--- config.mk ---
export PLATFORM = ihp-sg13g2
export DESIGN_NAME = mips_mem_arbiter
export DESIGN_NICKNAME = d
export VERILOG_FILES = /design/src/rtl/mips_mem_arbiter.sv
export SDC_FILE = /design/constraint.sdc
export NUM_CORES = 1
export LEC_CHECK = 0
export ABC_AREA = 1
export BUFFER_PORTS_ARGS = -buffer_cell sg13g2_buf_2
export CORE_ASPECT_RATIO = 1.25
export CORE_UTILIZATION = 26
export DETAILED_ROUTE_END_ITERATION = 10
export GPL_ROUTABILITY_DRIVEN = 1
export PLACE_DENSITY = 0.78
export SLEW_MARGIN = 5
export SYNTH_ARGS = -nofsm -noshare
export SYNTH_HDL_FRONTEND = slang
export SYNTH_SLANG_ARGS = --single-unit
--- constraint.sdc ---
create_clock -name clk -period 0.8 [get_ports clk]
set_input_delay 0.04 -clock clk [delete_from_list [all_inputs] [get_ports clk]]
set_output_delay 0.04 -clock clk [all_outputs]
set_load 0.05 [all_outputs]
--- src/rtl/mips_mem_arbiter.sv ---
// Avalon master arbiter for I-cache refill, D-cache refill and write-buffer drain.
// Instruction reads win over data reads; a read streak counter bounds write starvation.
module mips_mem_arbiter #(
    parameter int unsigned MAX_READ_STREAK = 4
) (
    input  logic        clk,
    input  logic        rst_n,

    input  logic        i_req,
    input  logic [31:0] i_addr,
    output logic        i_valid,

    input  logic        d_req,
    input  logic [31:0] d_addr,
    output logic        d_valid,

    input  logic        wb_req,
    input  logic        wb_full,
    input  logic [31:0] wb_addr,
    input  logic [31:0] wb_writedata,
    input  logic [3:0]  wb_byteenable,
    output logic        wb_ack,

    output logic [31:0] readdata,

    output logic [31:0] mem_address,
    output logic        mem_read,
    output logic        mem_write,
    output logic [31:0] mem_writedata,
    output logic [3:0]  mem_byteenable,
    input  logic        waitrequest,
    input  logic [31:0] mem_readdata,

    output logic [1:0]  grant
);

    typedef enum logic [1:0] {
        StIdle  = 2'd0,
        StInstr = 2'd1,
        StData  = 2'd2,
        StWrite = 2'd3
    } state_e;

    localparam logic [3:0] StreakMax = 4'(MAX_READ_STREAK);

    state_e     state_q, state_d;
    state_e     arb_pick;
    logic [3:0] streak_q, streak_d;
    logic       completion;
    logic       read_done;
    logic       write_done;
    logic       force_write;

    assign completion = (state_q != StIdle) && !waitrequest;
    assign read_done  = completion && ((state_q == StInstr) || (state_q == StData));
    assign write_done = completion && (state_q == StWrite);

    always_comb begin
        streak_d = streak_q;
        if (!wb_req || write_done) begin
            streak_d = 4'd0;
        end else if (read_done && (streak_q < StreakMax)) begin
            streak_d = streak_q + 4'd1;
        end
    end

    // The updated count is used so the completing read already counts toward the limit.
    assign force_write = wb_req && (wb_full || (streak_d >= StreakMax));

    always_comb begin
        if (force_write) begin
            arb_pick = StWrite;
        end else if (i_req) begin
            arb_pick = StInstr;
        end else if (d_req) begin
            arb_pick = StData;
        end else if (wb_req) begin
            arb_pick = StWrite;
        end else begin
            arb_pick = StIdle;
        end
    end

    always_ff @(posedge clk or negedge rst_n) begin
        if (!rst_n) begin
            state_q  <= StIdle;
            streak_q <= 4'd0;
        end else begin
            state_q  <= state_d;
            streak_q <= streak_d;
        end
    end

    always_comb begin
        state_d = state_q;
        if ((state_q == StIdle) || completion) begin
            state_d = arb_pick;
        end
    end

    // Bus outputs depend only on the registered state and the held requester fields.
    always_comb begin
        mem_address    = 32'd0;
        mem_read       = 1'b0;
        mem_write      = 1'b0;
        mem_writedata  = 32'd0;
        mem_byteenable = 4'd0;
        unique case (state_q)
            StIdle: begin
            end
            StInstr: begin
                mem_read       = 1'b1;
                mem_address    = i_addr;
                mem_byteenable = 4'hF;
            end
            StData: begin
                mem_read       = 1'b1;
                mem_address    = d_addr;
                mem_byteenable = 4'hF;
            end
            StWrite: begin
                mem_write      = 1'b1;
                mem_address    = wb_addr;
                mem_writedata  = wb_writedata;
                mem_byteenable = wb_byteenable;
            end
            default: begin
            end
        endcase
    end

    assign i_valid  = completion && (state_q == StInstr);
    assign d_valid  = completion && (state_q == StData);
    assign wb_ack   = completion && (state_q == StWrite);
    assign readdata = mem_readdata;
    assign grant    = state_q;

    a_rw_exclusive: assert property (@(posedge clk) disable iff (!rst_n)
        !(mem_read && mem_write));

    a_hold_on_wait: assert property (@(posedge clk) disable iff (!rst_n)
        ((state_q != StIdle) && waitrequest) |=> (state_q == $past(state_q)));

endmodule

==> impl_metrics.yaml <==
route:
  dr_total_vias: 2441
  metal4_length_um: 943
  drcViolationCount: 0
  via_per_inst: 5.00
  wl_metal2_um: 7990
  dr.pass1.iters: 4
  first_iter_violations: 163
  wire_per_inst_um: 28.9
  wl_metal3_um: 5180
  ant_nets: 0
  drt_wl_total_um: 14100
cells_and_area:
  final_cell_mix: "buf_2, nand2_1, buf_8, nor2b_2, nand3_1"
  area_growth_pct: 159
  n_antenna_cell: 0
  fin_util_pct: 69.9
  nFillCells: 410
  final_layout_size_suffix_gt1_share_pct: 63.1
  nets: 660
  final_common_cell: "buf_2"
clock_network:
  cts_hold_buf: 0
  cts_tree: "built"
  cts.sinks: 6
  cts-htree-levels: 1
  clk_pin_slew_ns: 0.03
  cts.path.max_buffers: 2
  cts_root_buffer: "buf_4"
  cts_buffers: 3
  insertion_delay_ns: 0.16
global_routing:
  gr-total-overflow: 0
  grt_pass1_wl_um: 19200
  grt_max_degree: 9
  grt_usage_pct: 10.6
  grt_antenna_before_repair: 0
  grt_pass1_vias: 2429
sta:
  clock.fmax_mhz: 997
  setup_slack_ns: -0.203
  relSlewSlack_pct: 94.1
  drv_fanout: 0
  grt_setup_unrepaired: "yes"
  maxSlewViolCount: 0
  skew_ns: 0.00101
  finalCritPeriodShare_pct: 125
  hold_slack_ns: 0.0800
  worst_pin_slew_ns: 0.149
  fin_crit_ns: 1.00
  finalHoldViolations: 0
  setup_tns_ns: -12.15
  setup_viol: 78
min_path:
  worstHoldStart: "mem_readdata[0]"
  hp-class: "primary input to primary output"
setup_path:
  crit_arrival_ns: 0.96
  critPathLaunch: "grant[1]$_DFFE_PN0P_"
  crit_slowest_cell: "dfrbpq_2"
  crit_fanout: 5
  worst_ep_required_time_ns: 0.76
  crit_path_max_incr_delay_ns: 0.21
  start_kind: "flop"
  r2r-start: "grant[0]$_DFFE_PN0P_"
  path_cells: "buf_2, xnor2_1, buf_2, inv_4, a21o_1, buf_8"
  path_common_cell: "buf_2"
  end_kind: "primary output"
  path_class: "flop to primary output"
placed_design:
  hpwl_um: 10400
  numPortBuffers: 213
  routabilityCongestion: 0.568
  dpl_worst_slack_ns: -0.108
synth:
  yosysWarnings: 1
  syn_avg_cell_area_um2: 8.90
  ys_types: 15
  synth_area_mm2: 0.00232
  ys_seq_elements: 6
  synthCells: 260
  syn-num-nets: 431
  yosysSeqAreaShare_pct: 12.7
die:
  nWellTaps: 0
  start_util_pct: 27.0
  coreArea_mm2: 0.00857
  dieArea_mm2: 0.0168
  fp.dieH_um: 141
  io_pins: 278
  die_x_um: 119
  num_rows: 27
flow_run:
  drv_cap: 0
pwr:
  ir_worst_vdd_v: 0.00422
  cellLeakagePower_uw: 0.247
  power.density_mw_per_mm2: 670
run_status:
  violations: "setup timing"
  outcome: "finished with violations"
## worst paths after layout
path	depth (start not counted)	end	slack, ns
min in group asynchronous	1	streak_q[0]$_DFF_PN0_	0.12
max in group asynchronous	1	grant[1]$_DFFE_PN0P_	0.66
worst max register to register	10	grant[0]$_DFFE_PN0P_	-0.18
worst min-delay path	0	readdata[0]	0.08
worst max-delay path	6	mem_byteenable[0]	-0.20
worst min register to register	1	streak_q[3]$_DFF_PN0_	0.32
## where the power goes
group | internal, uW | total [uW] | switching [uW]
clock network | 151 | 233 | 82.5
registers | 425 | 439 | 14.3
logic | 1640 | 3340 | 1700
total | 2210 | 4010 | 1800
## kinds of logic (layout without fill, tap and decap cells)
| group | Yosys count | in the layout | synth area share [%] |
|---|---|---|---|
| xor+xnor | 1 | 1 | 0.627 |
| simple gates | 186 | 186 | 64.5 |
| compound gates | 10 | 10 | 4.55 |
| flops | 6 | 6 | 12.7 |
| buf+inv | 57 | 285 | 17.6 |
## flip-flops by register name (all words and copies together) (netlist names)
register,count
streak_q,4
grant,2
## per-stage QoR
stage,power [uW],instances,instance area (um^2)
after floorplan,2030,260,2480
after global placement,2780,469,4540
after detailed placement,2810,469,4540
after CTS,3710,485,5640
final,4010,488,5990
after global routing,4170,488,5990
## final cells by class
class                           count  area (um^2)  share of cell area [%]
Timing Repair Buffer              269         3750                    62.6
Multi-Input combinational cell    197         1800                    30.0
Sequential cell                     6          298                    4.97
Inverter                           12         94.3                    1.58
Clock buffer                        4         50.8                   0.848
## cells in the mapped netlist, drive strengths merged
cell type | instances | area share [%]
inv | 12 | 2.8
o21ai | 4 | 1.6
buf | 45 | 15
a21o | 4 | 2.2
nor2b | 39 | 15
dfrbpq | 6 | 13
nor2 | 8 | 2.8
xnor2 | 1 | 0.63
nand3 | 33 | 13
and2 | 1 | 0.39
nand2 | 105 | 33
a21oi | 2 | 0.78
## worst max-delay path: cells and delay by family (launching register included)
| family | cells | cell delay [ns] |
|---|---|---|
| buf+inv | 4 | 0.35 |
| compound gates | 1 | 0.12 |
| flops | 1 | 0.21 |
| xor+xnor | 1 | 0.12 |
## per-layer routing
| layer | vias to the layer above | part of all wire, % | track usage, % |
|---|---|---|---|
| Metal4 | 2 | 6.7 | 2.04 |
| Metal5 | - | 0.014 | 0 |
| Metal1 | 1234 | - | - |
| Metal3 | 94 | 37 | 13.6 |
| Metal2 | 1111 | 57 | 28.6 |
## what timing repair did
item	4_1_cts	5_1_grt
setup buffers	13	4
gates resized for setup	146	40
setup endpoints to repair	77	78
pin swaps	10	9
Note: power is estimated with default switching activity, not from simulation.
